[config.mk]
export PLATFORM = asap7
export DESIGN_NAME = eeprom_reader_flat
export DESIGN_NICKNAME = d
export VERILOG_FILES = /design/src/rtl/eeprom_reader_if.sv /design/src/rtl/eeprom_reader.sv /design/src/flat_wrapper.sv
export SDC_FILE = /design/constraint.sdc
export NUM_CORES = 1
export LEC_CHECK = 0
export ABC_AREA = 1
export BUFFER_PORTS_ARGS = -buffer_cell BUFx2_ASAP7_75t_R
export CELL_PAD_IN_SITES_DETAIL_PLACEMENT = 1
export CELL_PAD_IN_SITES_GLOBAL_PLACEMENT = 1
export CORE_ASPECT_RATIO = 0.75
export CORE_MARGIN = 1
export CORE_UTILIZATION = 40
export CORNER = TC
export CTS_CLUSTER_DIAMETER = 5
export DETAILED_ROUTE_END_ITERATION = 7
export PLACE_DENSITY_LB_ADDON = 0.12
export SYNTH_ARGS = -nofsm -noshare
export SYNTH_HDL_FRONTEND = slang
export SYNTH_SLANG_ARGS = --single-unit
[constraint.sdc]
# times in ps, capacitances in fF
create_clock -name clk -period 380 [get_ports clk]
set_clock_uncertainty 15 [all_clocks]
set_input_delay 114 -clock clk [delete_from_list [all_inputs] [get_ports clk]]
set_output_delay 114 -clock clk [all_outputs]
set_load 0.5 [all_outputs]
[src/rtl/eeprom_reader_if.sv]
// rtl/eeprom_reader_if.sv - signal bundle between the EEPROM reader, the shared EEPROM bus and the egress FIFO
//
// Purpose : groups the start/range request, bus arbitration, EEPROM pins and
//           FIFO write side of the readback engine.
// Signals : start/start_addr/len  range request (len in bytes, 0..2^ADDR_W)
//           busy/done             engine status, done is a one-cycle pulse
//           bus_req/bus_gnt       EEPROM bus arbitration
//           addr/nce/noe/nwe      EEPROM address and active-low strobes
//           data_in               EEPROM read data
//           full/din/wr_en        egress FIFO write port
// Modports: master = reader side, slave = environment side.
interface eeprom_reader_if #(
    parameter int ADDR_W = 17,
    parameter int DATA_W = 8
);
    logic              start;
    logic [ADDR_W-1:0] start_addr;
    logic [ADDR_W:0]   len;
    logic              busy;
    logic              done;
    logic              bus_req;
    logic              bus_gnt;
    logic [ADDR_W-1:0] addr;
    logic              nce;
    logic              noe;
    logic              nwe;
    logic [DATA_W-1:0] data_in;
    logic              full;
    logic [DATA_W-1:0] din;
    logic              wr_en;

    modport master (
        input  start, start_addr, len, bus_gnt, data_in, full,
        output busy, done, bus_req, addr, nce, noe, nwe, din, wr_en
    );

    modport slave (
        output start, start_addr, len, bus_gnt, data_in, full,
        input  busy, done, bus_req, addr, nce, noe, nwe, din, wr_en
    );
endinterface

[src/rtl/eeprom_reader.sv]
// rtl/eeprom_reader.sv - EEPROM range readback engine feeding the egress FIFO
//
// Purpose: on start, reads len bytes from start_addr (wrapping at 2^ADDR_W)
//          and pushes each byte into the egress FIFO. Owns the EEPROM bus via
//          bus_req/bus_gnt, never writes the device, stalls on FIFO full.
// Ports  : clk  - system clock, rising edge
//          nrst - synchronous reset, active low
//          bus  - eeprom_reader_if master modport (request, status, EEPROM
//                 pins, FIFO write port); all outputs registered except nwe.
module eeprom_reader #(
    parameter int ADDR_W     = 17,
    parameter int DATA_W     = 8,
    parameter int ACCESS_CYC = 2
) (
    input  logic            clk,
    input  logic            nrst,
    eeprom_reader_if.master bus
);
    localparam int CNT_W = (ACCESS_CYC > 1) ? $clog2(ACCESS_CYC) : 1;
    localparam logic [CNT_W-1:0]  CNT_LOAD = CNT_W'(ACCESS_CYC - 1);
    localparam logic [ADDR_W:0]   REM_ONE  = (ADDR_W+1)'(1);
    localparam logic [ADDR_W-1:0] ADDR_ONE = ADDR_W'(1);

    typedef enum logic [2:0] {IDLE, REQ, SETUP, ACCESS, PUSH, STALL} state_t;

    state_t            state_q, state_d;
    logic              busy_q, busy_d;
    logic              done_q, done_d;
    logic              bus_req_q, bus_req_d;
    logic [ADDR_W-1:0] addr_q, addr_d;     // also serves as the current byte pointer
    logic              nce_q, nce_d;
    logic              noe_q, noe_d;
    logic [DATA_W-1:0] data_q, data_d;     // holding register, drives din
    logic              wr_en_q, wr_en_d;
    logic [ADDR_W:0]   rem_q, rem_d;       // bytes still to be pushed
    logic [CNT_W-1:0]  cnt_q, cnt_d;       // access cycles left before sampling

    always_ff @(posedge clk) begin
        if (!nrst) begin
            state_q   <= IDLE;
            busy_q    <= 1'b0;
            done_q    <= 1'b0;
            bus_req_q <= 1'b0;
            addr_q    <= '0;
            nce_q     <= 1'b1;
            noe_q     <= 1'b1;
            data_q    <= '0;
            wr_en_q   <= 1'b0;
            rem_q     <= '0;
            cnt_q     <= '0;
        end else begin
            state_q   <= state_d;
            busy_q    <= busy_d;
            done_q    <= done_d;
            bus_req_q <= bus_req_d;
            addr_q    <= addr_d;
            nce_q     <= nce_d;
            noe_q     <= noe_d;
            data_q    <= data_d;
            wr_en_q   <= wr_en_d;
            rem_q     <= rem_d;
            cnt_q     <= cnt_d;
        end
    end

    always_comb begin
        state_d   = state_q;
        busy_d    = busy_q;
        done_d    = 1'b0;
        bus_req_d = bus_req_q;
        addr_d    = addr_q;
        nce_d     = nce_q;
        noe_d     = noe_q;
        data_d    = data_q;
        wr_en_d   = 1'b0;
        rem_d     = rem_q;
        cnt_d     = cnt_q;

        unique case (state_q)
            IDLE: begin
                if (bus.start) begin
                    if (bus.len == '0) begin
                        done_d = 1'b1;
                    end else begin
                        addr_d    = bus.start_addr;
                        rem_d     = bus.len;
                        busy_d    = 1'b1;
                        bus_req_d = 1'b1;
                        state_d   = REQ;
                    end
                end
            end
            REQ: begin
                if (bus.bus_gnt) begin
                    nce_d   = 1'b0;
                    noe_d   = 1'b0;
                    state_d = SETUP;
                end
            end
            SETUP: begin
                if (!bus.bus_gnt) begin
                    nce_d   = 1'b1;
                    noe_d   = 1'b1;
                    state_d = REQ;
                end else begin
                    cnt_d   = CNT_LOAD;
                    state_d = ACCESS;
                end
            end
            ACCESS: begin
                // Grant loss wins over the sampling cycle: the byte is
                // abandoned and the same address is re-read after re-grant.
                if (!bus.bus_gnt) begin
                    nce_d   = 1'b1;
                    noe_d   = 1'b1;
                    state_d = REQ;
                end else if (cnt_q == '0) begin
                    data_d = bus.data_in;
                    if (bus.full) begin
                        nce_d   = 1'b1;
                        noe_d   = 1'b1;
                        state_d = STALL;
                    end else begin
                        wr_en_d = 1'b1;
                        done_d  = (rem_q == REM_ONE);
                        state_d = PUSH;
                    end
                end else begin
                    cnt_d = cnt_q - 1'b1;
                end
            end
            STALL: begin
                // bus_req stays high so the page writer cannot interleave.
                if (!bus.full) begin
                    wr_en_d = 1'b1;
                    done_d  = (rem_q == REM_ONE);
                    state_d = PUSH;
                end
            end
            PUSH: begin
                rem_d  = rem_q - 1'b1;
                addr_d = addr_q + ADDR_ONE;
                if (rem_q == REM_ONE) begin
                    busy_d    = 1'b0;
                    bus_req_d = 1'b0;
                    nce_d     = 1'b1;
                    noe_d     = 1'b1;
                    state_d   = IDLE;
                end else if (bus.bus_gnt) begin
                    nce_d   = 1'b0;
                    noe_d   = 1'b0;
                    state_d = SETUP;
                end else begin
                    nce_d   = 1'b1;
                    noe_d   = 1'b1;
                    state_d = REQ;
                end
            end
            default: state_d = IDLE;
        endcase
    end

    assign bus.busy    = busy_q;
    assign bus.done    = done_q;
    assign bus.bus_req = bus_req_q;
    assign bus.addr    = addr_q;
    assign bus.nce     = nce_q;
    assign bus.noe     = noe_q;
    assign bus.nwe     = 1'b1;
    assign bus.din     = data_q;
    assign bus.wr_en   = wr_en_q;
endmodule

[src/flat_wrapper.sv]
// flat-port wrapper written by rule: the top's interface ports become plain ports
module eeprom_reader_flat 
#(
    parameter int ADDR_W     = 17,
    parameter int DATA_W     = 8,
    parameter int ACCESS_CYC = 2
)
  (clk, nrst, bus_start, bus_start_addr, bus_len, bus_bus_gnt, bus_data_in, bus_full, bus_busy, bus_done, bus_bus_req, bus_addr, bus_nce, bus_noe, bus_nwe, bus_din, bus_wr_en);
  eeprom_reader_if #(.ADDR_W(ADDR_W), .DATA_W(DATA_W)) bus_i ();
  input  logic clk;
  input  logic nrst;
  input wire logic [$bits(bus_i.start)-1:0] bus_start;
  input wire logic [$bits(bus_i.start_addr)-1:0] bus_start_addr;
  input wire logic [$bits(bus_i.len)-1:0] bus_len;
  input wire logic [$bits(bus_i.bus_gnt)-1:0] bus_bus_gnt;
  input wire logic [$bits(bus_i.data_in)-1:0] bus_data_in;
  input wire logic [$bits(bus_i.full)-1:0] bus_full;
  output wire logic [$bits(bus_i.busy)-1:0] bus_busy;
  output wire logic [$bits(bus_i.done)-1:0] bus_done;
  output wire logic [$bits(bus_i.bus_req)-1:0] bus_bus_req;
  output wire logic [$bits(bus_i.addr)-1:0] bus_addr;
  output wire logic [$bits(bus_i.nce)-1:0] bus_nce;
  output wire logic [$bits(bus_i.noe)-1:0] bus_noe;
  output wire logic [$bits(bus_i.nwe)-1:0] bus_nwe;
  output wire logic [$bits(bus_i.din)-1:0] bus_din;
  output wire logic [$bits(bus_i.wr_en)-1:0] bus_wr_en;
  assign bus_i.start = bus_start;
  assign bus_i.start_addr = bus_start_addr;
  assign bus_i.len = bus_len;
  assign bus_i.bus_gnt = bus_bus_gnt;
  assign bus_i.data_in = bus_data_in;
  assign bus_i.full = bus_full;
  assign bus_busy = bus_i.busy;
  assign bus_done = bus_i.done;
  assign bus_bus_req = bus_i.bus_req;
  assign bus_addr = bus_i.addr;
  assign bus_nce = bus_i.nce;
  assign bus_noe = bus_i.noe;
  assign bus_nwe = bus_i.nwe;
  assign bus_din = bus_i.din;
  assign bus_wr_en = bus_i.wr_en;
  eeprom_reader #(.ADDR_W(ADDR_W), .DATA_W(DATA_W), .ACCESS_CYC(ACCESS_CYC)) u_core (.clk(clk), .nrst(nrst), .bus(bus_i));
endmodule
-- Word-level counts from Yosys, hierarchy flattened
Index checks and enable logic that the tools add are counted.
- bits in registers: 51
- input port bits: 48
- output and inout bits: 32
- $add $sub $neg: 3
- eq/ne operators: 16
- multiplexer cells: 43
- bitwise gates (word level): 1
- reductions and logical operators: 11
- operators by type and width (kind ; number):
    $mux W18 ; 2
    $pmux W18 S2 ; 1
    $mux W17 ; 2
    $pmux W17 S2 ; 1
    $mux W1 ; 22
    $mux W3 ; 7
    $eq A18 B1 Y1 const B ; 1
    $logic_not A18 Y1 ; 1
    $pmux W3 S6 ; 1
    $sub A18 B1 Y18 const B ; 1
    $add A17 B1 Y17 const B ; 1
    $ne A2 B2 Y1 const B ; 7
    $reduce_and A5 Y1 ; 2
    $reduce_and A3 Y1 ; 3
    $eq A3 B2 Y1 const B ; 2
    $eq A3 B3 Y1 const B ; 2
    $ne A3 B3 Y1 const B ; 2
    $pmux W1 S2 ; 3
    $mux W2 ; 2
    $pmux W1 S4 ; 1
    $reduce_and A4 Y1 ; 1
    $reduce_bool A2 Y1 ; 2
    $reduce_bool A4 Y1 ; 1
    $eq A3 B1 Y1 const B ; 1
    5 further kinds ; 5

-- Depth between registers and ports, before layout
Gate-level depths: netlist (run 1).
- depth in word-level cells: 5
- gate-level depth with buffers: 10
- gate-level depth less buffers: 9

-- Least setup slack after synthesis (run 1)
No wires, ideal clock.
- path type: input-to-reg
- from: input bus_len[1]
- to: register u_core.rem_q[5]
- data arrival time: 307.6 ps
- data required time: 343.5 ps
- slack: 35.9 ps
- stages: 9
- path through: NOR2x1 > AND2x2 > NAND2x2 > NOR2x1 > AOI21x1 > NAND2x2 > BUFx12f > AO21x1 > AOI21x1
- word-level cells in the longest chain between the ends: 3
- ends and longest elaborated chain (what ; line ; text):
    start, declared ; flat_wrapper.sv:14 ; input wire logic [$bits(bus_i.len)-1:0] bus_len;
    $logic_not A18 Y1 ; eeprom_reader.sv:82 ; if (bus.len == '0) begin
    $ne A2 B2 Y1 (no source line) ; -- ;
    $reduce_and A3 Y1 (no source line) ; -- ;
    end signal, assigned ; eeprom_reader.sv:61 ; rem_q <= rem_d;
    end, declared ; eeprom_reader.sv:35 ; logic [ADDR_W:0] rem_q, rem_d;
Every way passes these cells.
A chain may end at the register's enable or synchronous reset.

-- Final worst setup path (run 1)
- from: register u_core.state_q[0]
- to: register u_core.nce_q, in the netlist u_core.bus.nce
- word-level cells in the longest chain between the ends: 3
- elaborated cells between the ends (all ways): 11
- ends and longest elaborated chain (what ; line ; text):
    start, declared ; eeprom_reader.sv:26 ; state_t state_q, state_d;
    start signal, assigned ; eeprom_reader.sv:52 ; state_q <= state_d;
    $eq A3 B2 Y1, or another cell as far along ; eeprom_reader.sv:79 ; unique case (state_q)
    $ne A3 B3 Y1 (no source line), or another cell as far along ; -- ;
    $reduce_and A5 Y1 (no source line) ; -- ;
    end signal, assigned ; eeprom_reader.sv:57 ; nce_q <= nce_d;
    end, declared ; eeprom_reader.sv:31 ; logic nce_q, nce_d;
Parallel ways exist; a longest one is shown, timed or not.

==> results of run 1 <==
synth_stat cells, drive strengths merged:
| master | n |
|---|---|
| INV | 65 |
| TIEHI | 1 |
| AND4 | 4 |
| NAND3 | 6 |
| AO21 | 33 |
| BUF | 24 |
| OR2 | 1 |
| DFFHQN | 51 |
| AO32 | 1 |
| OAI22 | 1 |
| OA211 | 2 |
| OA21 | 33 |
| NAND2 | 56 |
| OAI21 | 28 |
| NOR2 | 77 |
| OR3 | 2 |
| AND2 | 22 |
| NOR3 | 3 |
| AOI21 | 47 |
| XOR2 | 8 |
| OR5 | 1 |
| OA22 | 1 |
| AOI211 | 4 |
| AND3 | 9 |
worst reg2reg max path, stage by stage, from the launching register on:
cell,delay [ps]
DFFHQNx1,83
NAND2x1,46
INVx2,15
NAND2x1,21
BUFx6f,44
AND3x1,39
NOR2x1,12
NAND2x1,19
AOI21x1,14
OAI21x1,11
kinds of logic (layout without fill, tap and decap cells):
| logic type | after synthesis | in the layout | share of synthesized area [%] |
|---|---|---|---|
| AO/OA/AOI/OAI | 150 | 150 | 29.9 |
| XOR/XNOR | 8 | 8 | 2.34 |
| buffers and inverters | 89 | 167 | 9.80 |
| flip-flops | 51 | 51 | 27.2 |
| other | 1 | 1 | 0.0799 |
| AND/OR/NAND/NOR | 181 | 181 | 30.7 |
routing by layer:
metal | GRT usage [%] | vias to the layer above | share of wire [%] | wire (um)
M7 | 0 | - | 0 | 0
M6 | 0 | 0 | 0 | 0
M5 | 2.58 | 0 | 3.9 | 51
M4 | 2.65 | 56 | 8.2 | 108
M3 | 15.7 | 223 | 42 | 548
M2 | 22.4 | 2283 | 46 | 600
M1 | - | 1693 | - | -
how the worst min path moves through the flow:
stage | startpoint | to | slack (ps) | cells after the start
finish | u_core.rem_q[3] | u_core.rem_q[3] | 49 | 1
global route | bus_start_addr[3] | u_core.bus.addr[3] | 52 | 3
CTS | u_core.rem_q[3] | u_core.rem_q[3] | 50 | 1
detailed placement | u_core.rem_q[3] | u_core.rem_q[3] | 50 | 1
global placement | u_core.rem_q[3] | u_core.rem_q[3] | 49 | 1
floorplan | u_core.rem_q[3] | u_core.rem_q[3] | 46 | 1
cell type report:
type                            instances  area (um^2)
Multi-Input combinational cell        339         34.5
Tap cell                               74         2.16
Fill cell                             982         71.8
Clock inverter                          1       0.0729
Inverter                               65         2.92
Clock buffer                            6        0.583
Timing Repair Buffer                   95         7.46
Sequential cell                        51         14.9
Tie cell                                1       0.0437
metrics by stage:
step	hold WS (ps)	power, uW
floorplan	45.6	479
CTS	49.8	618
finish	49.2	613
global route	51.7	640
detailed placement	49.7	541
global placement	48.8	537
state kept, by name (all words and copies together) (netlist names):
signal,count
u_core.rem_q,18
u_core.cnt_q,1
u_core.bus.din,8
u_core.bus.addr,17
u_core.state_q,3
u_core.bus.busy,1
u_core.bus.done,1
u_core.bus.nce,1
u_core.bus.wr_en,1
power breakdown:
part	switching (uW)	total, uW	leakage (uW)	internal, uW
sequential	30.8	237	0.0114	206
combinational	173	296	0.0393	123
clock	53.0	80.8	0.000742	27.8
==> results.yml, run 1 <==
logic_synthesis:
  ys_seq_area_share_pct: 27.2
  netlist_area_um2: 54.7
  synth_top_area_share_pct: 27.2
  syn_nets: 528
  ys_ff_latch: 51
  synth_area_leaders: "DFFHQNx1 (27%), NOR2x1 (12%), AOI21x1 (10%)"
  yosysUniqueCellTypes: 33
  ys_warn_count: 1
  synth_cells: 480
  avgSynthCellArea_um2: 0.114
  synth_top_cell_by_area: "DFFHQNx1"
timing:
  slew_violations: 0
  relSlewSlack_pct: 73.4
  setup_slack_ps: 51.4
  finalSetupViolCount: 0
  period_share_pct: 86.5
  fin_setup_tns_ps: 0
  finalHoldViolations: 0
  max_freq_mhz: 3040
  worstMarginPinSlew_ps: 85.3
  rsz0062_at_grt: "no"
  finalCriticalPeriod_ps: 329
layout:
  antenna_cells: 0
  nets: 606
  final_cells: 632
  fin_area_um2: 62.6
  final_cell_mix: "BUFx2 (79), NOR2x1 (77), INVx1 (62), NAND2x1 (54), DFFHQNx1 (51)"
  final_core_util_pct: 46.6
  synthToLayoutAreaGrowth_pct: 14.3
  drive_above_1_share_pct: 31.4
  final_common_cell: "BUFx2"
drt:
  wl_per_cell_um: 2.07
  ant_nets: 0
  avgViaCountPerCell: 6.73
  via_count: 4255
  dr.pass1.iters: 3
  drtIter0Drc: 18
  totalWireLength_mm: 1.31
  drc_errors: 0
critical_path:
  crit_required_ps: 416
  reg2reg_slack_ps: 51
  rr_worst_depth: 9
  worstSetupEndpointType: "flip-flop"
  crit_slowest_cell: "DFFHQNx1"
  cp_top_family: "simple AND/OR/NAND/NOR gates"
  critPathKind: "reg2reg"
  reg2reg_from: "u_core.state_q[0]"
  cp_cell_sequence: "NAND2x1, INVx2, NAND2x1, BUFx6f, AND3x1, NOR2x1, NAND2x1, AOI21x1, OAI21x1"
  critPathArrivalTime_ps: 364
  crit_cells: 9
  cpMostUsedCell: "NAND2x1"
  crit_buf_inv: 2
  cp_max_fo: 37
  timing.rr.end: "u_core.bus.nce"
  crit_start: "u_core.state_q[0]"
  endpoint: "u_core.bus.nce"
  max_stage_delay_ps: 83
  worst_setup_path_start_kind: "flip-flop"
cts:
  cts_tree: "done"
  cts_sinks: 51
  cts_max_path_buffers: 2
  worstSkewPairLatency_ps: 61
  postCtsSetupBuffers: 0
  clk_pin_slew_ps: 29
  cts_buffers: 5
  holdBufCountCts: 0
  cts-htree-levels: 2
  ctsResizeCount: 0
  cts_root_buffer: "BUFx4"
die:
  start_util_pct: 40.7
  die_area_um2: 188
  die_x_um: 15.5
  placeableCoreArea_um2: 134
  dieHeight_um: 12.1
  io_pins: 80
  num_rows: 37
power_and_ir_drop:
  p_per_area_nw_per_um2: 9800
  peakVddDrop_mv: 2.10
  p_leak_uw: 0.0515
global_route:
  grt_pass1_vias: 4261
  grt.overflow.total: 0
  grt_pass1_wl_mm: 2.13
  track_usage_pct: 8.83
  grt_start_max_net_pins: 38
placement:
  place_congestion: 0.527
  placed_cells: 625
  port_buffers: 78
  hpwlAfterDp_mm: 1.02
  place_ws_ps: 25.3
  placed_area_um2: 61.9
job:
  maxCapViolations: 0
worst_hold_path:
  hold_class: "reg2reg"
run_status:
  outcome: "complete, no violations"
Note: power is estimated with default switching activity, not from simulation.
==> run 2, diff against run 1 <==
REMOVE_ABC_BUFFERS = 1   (was not set)
==> results.yml, run 2 (same netlist as run 1, synthesis figures left out) <==
run_status:
  outcome: "complete, no violations"
die:
  placeableCoreArea_um2: 134
  dieHeight_um: 12.1
  start_util_pct: 40.7
  io_pins: 80
  die_area_um2: 188
  num_rows: 37
  die_x_um: 15.5
critical_path:
  cp_top_family: "buffers and inverters"
  crit_slowest_cell: "DFFHQNx1"
  worst_setup_path_start_kind: "flip-flop"
  crit_required_ps: 413
  max_stage_delay_ps: 82
  crit_buf_inv: 2
  critPathArrivalTime_ps: 384
  worstSetupEndpointType: "flip-flop"
  cp_max_fo: 27
  cp_cell_sequence: "INVx1, NAND2x1, INVx2, AND2x2, AOI21x1, NAND2x1, AOI21x1"
  critPathKind: "reg2reg"
cts:
  cts_root_buffer: "BUFx4"
  holdBufCountCts: 0
  clk_pin_slew_ps: 32
  cts_sinks: 51
  worstSkewPairLatency_ps: 61
  cts_buffers: 5
  ctsResizeCount: 0
  cts_tree: "done"
  cts_max_path_buffers: 2
  postCtsSetupBuffers: 0
  cts-htree-levels: 2
layout:
  synthToLayoutAreaGrowth_pct: 14.6
  final_common_cell: "BUFx2"
  largest_reg_flops: 18
  final_cell_mix: "BUFx2 (78), NOR2x1 (77), INVx1 (62), NAND2x1 (54), DFFHQNx1 (51)"
  antenna_cells: 0
  fillers: 939
  drive_above_1_share_pct: 31.4
  fin_area_um2: 62.7
  seqCellArea_um2: 14.9
  nets: 605
  top_register: "u_core.rem_q"
  multi_input_area_um2: 34.5
placement:
  port_buffers: 78
  place_ws_ps: 24.5
  place_congestion: 0.564
  hpwlAfterDp_um: 974
  placed_area_um2: 61.8
timing:
  max_freq_mhz: 2850
  finalSetupViolCount: 0
  fin_setup_tns_ps: 0
  hold_ws_ps: 48.1
  slew_violations: 0
  relSlewSlack_pct: 58.7
  rsz0062_at_grt: "no"
  period_share_pct: 92.4
  finalHoldViolations: 0
  setup_slack_ps: 28.7
  worstMarginPinSlew_ps: 132
  finalCriticalPeriod_ps: 351
job:
  maxCapViolations: 0
drt:
  ant_nets: 0
  m3_length_um: 565
  wl_per_cell_um: 1.98
  wl_m4_um: 75
  avgViaCountPerCell: 6.50
  drc_errors: 0
  highest_layer: "M5"
  totalWireLength_mm: 1.25
  dr.pass1.iters: 3
  via_count: 4111
  wl_m2_um: 565
  drtIter0Drc: 89
power_and_ir_drop:
  p_per_area_nw_per_um2: 9940
  report.power.total_uw: 623
  peakVddDrop_mv: 2.39
  p_leak_uw: 0.0516
worst_hold_path:
  hold_class: "reg2reg"
global_route:
  grt_pass1_vias: 4186
  grt.overflow.total: 0
  grt_pass1_wl_mm: 2.04
  track_usage_pct: 8.32
  grt_start_max_net_pins: 38
-- run 2: cell types whose count changed in the layout (fill, tap and decap cells not counted) --
cell / change
INVx5: +1
BUFx10: +1
BUFx3: -1
BUFx2: -1
-- run 2: cell type report --
| type | instances | share of cell area, % |
|---|---|---|
| sequential | 51 | 23.7 |
| tie | 1 | 0.0698 |
| timing repair buffer | 94 | 11.8 |
| clock buffer | 6 | 1.14 |
| clock inverter | 2 | 0.279 |
| multi-input combinational | 339 | 54.9 |
| inverter | 65 | 4.65 |
| tap | 74 | 3.44 |
-- run 2: layer usage --
| layer | GRT usage [%] | vias to the layer above |
|---|---|---|
| M1 | - | 1692 |
| M2 | 20.2 | 2182 |
| M3 | 16.0 | 186 |
| M4 | 2.30 | 51 |
| M5 | 2.10 | 0 |
| M6 | 0 | 0 |
| M7 | 0 | - |
-- run 2: metrics by stage --
step	utilization [%]	std cells
2_1_floorplan	-	456
3_3_place_gp	46.0	624
3_5_place_dp	46.0	624
4_1_cts	46.7	632
5_1_grt	46.7	632
6_report	46.7	632
-- run 2: path summary, 6_finish.rpt --
kind,startpoint,end,slack (ps),depth (start not counted)
max reg2reg,u_core.state_q[2],u_core.rem_q[7],29,7
max,u_core.state_q[2],u_core.rem_q[7],29,7
min,u_core.rem_q[3],u_core.rem_q[3],48,1
min reg2reg,u_core.rem_q[3],u_core.rem_q[3],48,1
-- run 2: worst register-to-register path, stage delays in order, from the launching register on --
cell	delay, ps
DFFHQNx1	82
INVx1	52
NAND2x1	40
INVx2	59
AND2x2	53
AOI21x1	13
NAND2x1	12
AOI21x1	12
-- run 2: where the power goes --
part,switching [uW],total (uW),internal (uW),leakage [uW]
Combinational,171,293,122,0.0391
Sequential,27.9,233,206,0.0114
Clock,58.6,96.5,37.9,0.00111
==> run 3, diff against run 2 <==
GPL_TIMING_DRIVEN = 0   (was not set)
==> results.yml, run 3 (same netlist as run 1, synthesis figures left out) <==
run_status:
  outcome: "complete, no violations"
timing:
  slew_violations: 0
  worstMarginPinSlew_ps: 133
  finalCriticalPeriod_ps: 367
  finalHoldViolations: 0
  period_share_pct: 96.6
  max_freq_mhz: 2730
  finalSetupViolCount: 0
  relSlewSlack_pct: 58.6
  rsz0062_at_grt: "no"
power_and_ir_drop:
  power_switching_uw: 262
  p_sw_share_pct: 42.0
  p_per_area_nw_per_um2: 9900
  report.power.total_uw: 625
  power.share.sequential_pct: 37.7
  p_int_uw: 363
  peakVddDrop_mv: 2.61
  p_leak_uw: 0.0529
  combPwrFrac_pct: 46.9
  clkPwrFrac_pct: 15.4
drt:
  avgViaCountPerCell: 6.57
  via_count: 4137
  dr.pass1.iters: 4
  drtIter0Drc: 78
  ant_nets: 0
  drc_errors: 0
  wl_per_cell_um: 1.99
  totalWireLength_mm: 1.25
cts:
  holdBufCountCts: 0
  cts_tree: "done"
  cts-htree-levels: 2
  clk_pin_slew_ps: 32
  cts_root_buffer: "BUFx4"
  cts_max_path_buffers: 2
  cts_sinks: 51
  cts_buffers: 5
  worstSkewPairLatency_ps: 63
layout:
  top_register: "u_core.rem_q"
  fillers: 983
  final_core_util_pct: 47.0
  largest_reg_flops: 18
  synthToLayoutAreaGrowth_pct: 15.3
  fin_area_um2: 63.1
  antenna_cells: 0
  nets: 603
  final_common_cell: "BUFx2"
  drive_above_1_share_pct: 32.6
  final_cell_mix: "BUFx2 (78), NOR2x1 (76), INVx1 (60), NAND2x1 (52), DFFHQNx1 (48)"
placement:
  place_congestion: 0.543
  hpwlAfterDp_um: 923
  port_buffers: 78
  placed_area_um2: 61.0
worst_hold_path:
  whs_endpoint: "u_core.rem_q[3]"
  hp-start: "u_core.rem_q[3]"
  hold_class: "reg2reg"
  holdPathStages: 1
global_route:
  grt_pass1_wl_mm: 1.99
  track_usage_pct: 8.17
  grt.overflow.total: 0
  grt_start_max_net_pins: 28
  grt_pass1_vias: 4171
critical_path:
  worstSetupEndpointType: "flip-flop"
  reg2reg_from: "u_core.state_q[1]"
  timing.rr.end: "u_core.rem_q[7]"
  rr_worst_depth: 9
  crit_required_ps: 412
  crit_start: "u_core.state_q[1]"
  critPathArrivalTime_ps: 399
  worst_setup_path_start_kind: "flip-flop"
  cp_max_fo: 27
  critPathKind: "reg2reg"
  reg2reg_slack_ps: 13
die:
  placeableCoreArea_um2: 134
  io_pins: 80
  start_util_pct: 40.7
  die_x_um: 15.5
  die_area_um2: 188
  dieHeight_um: 12.1
  num_rows: 37
job:
  maxCapViolations: 0
run 3: cell count changes in the layout (fill, tap and decap cells not counted), sizes merged:
cell,change
NAND2,+1
BUF,-3
run 3: worst max-delay path by stage:
stage                                to  slack [ps]
floorplan               u_core.rem_q[7]        -153
global placement        u_core.rem_q[7]        -293
finish                  u_core.rem_q[7]          13
global route            u_core.rem_q[7]         0.3
CTS                 u_core.bus.addr[12]           9
detailed placement      u_core.rem_q[7]        -115
run 3: per-layer routing:
layer  global-route usage (%)  wire, um  up-vias
M5                       2.30        44        0
M2                       19.2       548     2229
M3                       15.9       580      168
M4                       2.48        81       51
M7                          0         0        -
M6                          0         0        0
M1                          -         -     1689
run 3: layout make-up:
type / count / area, um^2 / share of cell area (%)
multi-input combinational: 340 / 34.8 / 55.1
clock buffer: 6 / 0.714 / 1.13
sequential: 51 / 14.9 / 23.6
tie: 1 / 0.0437 / 0.0693
timing repair buffer: 91 / 7.35 / 11.6
inverter: 65 / 2.99 / 4.74
tap: 74 / 2.16 / 3.42
clock inverter: 2 / 0.175 / 0.277
run 3: worst max-delay path, stage by stage, from the launching register on:
cell	delay [ps]
DFFHQNx2	84
NAND2x2	32
INVx3	26
NAND2x2	34
BUFx6f	32
INVx3	36
AND2x2	41
AOI21x1	13
NAND2x1	11
AOI21x1	14
run 3: what timing repair did:
| item | 4_1_cts | 5_1_grt |
|---|---|---|
| pin swaps | 1 | 1 |
| gates cloned | 1 | 0 |
| setup buffers | 0 | 9 |
| hold endpoints to repair | 0 | 0 |
| gates resized for setup | 11 | 0 |
| endpoints found under the setup margin | 37 | 8 |
run 3: power groups by stage:
stage | combinational [uW] | clock (uW) | sequential (uW)
6_report | 293 | 96.0 | 236
2_1_floorplan | 223 | 0 | 240
5_1_grt | 311 | 102 | 238
3_3_place_gp | 276 | 0 | 243
4_1_cts | 284 | 97.6 | 237
3_5_place_dp | 279 | 0 | 243
run 3: metrics by stage:
| stage | std cells | hold slack (ps) | TNS [ps] | setup WS [ps] |
|---|---|---|---|---|
| 4_1_cts | 621 | 48.7 | 0 | 8.78 |
| 6_report | 630 | 47.9 | 0 | 13.1 |
| 2_1_floorplan | 456 | 45.6 | -3549 | -153 |
| 3_3_place_gp | 608 | 48.2 | -8132 | -293 |
| 3_5_place_dp | 612 | 49.0 | -2902 | -115 |
| 5_1_grt | 630 | 50.1 | 0 | 0.330 |
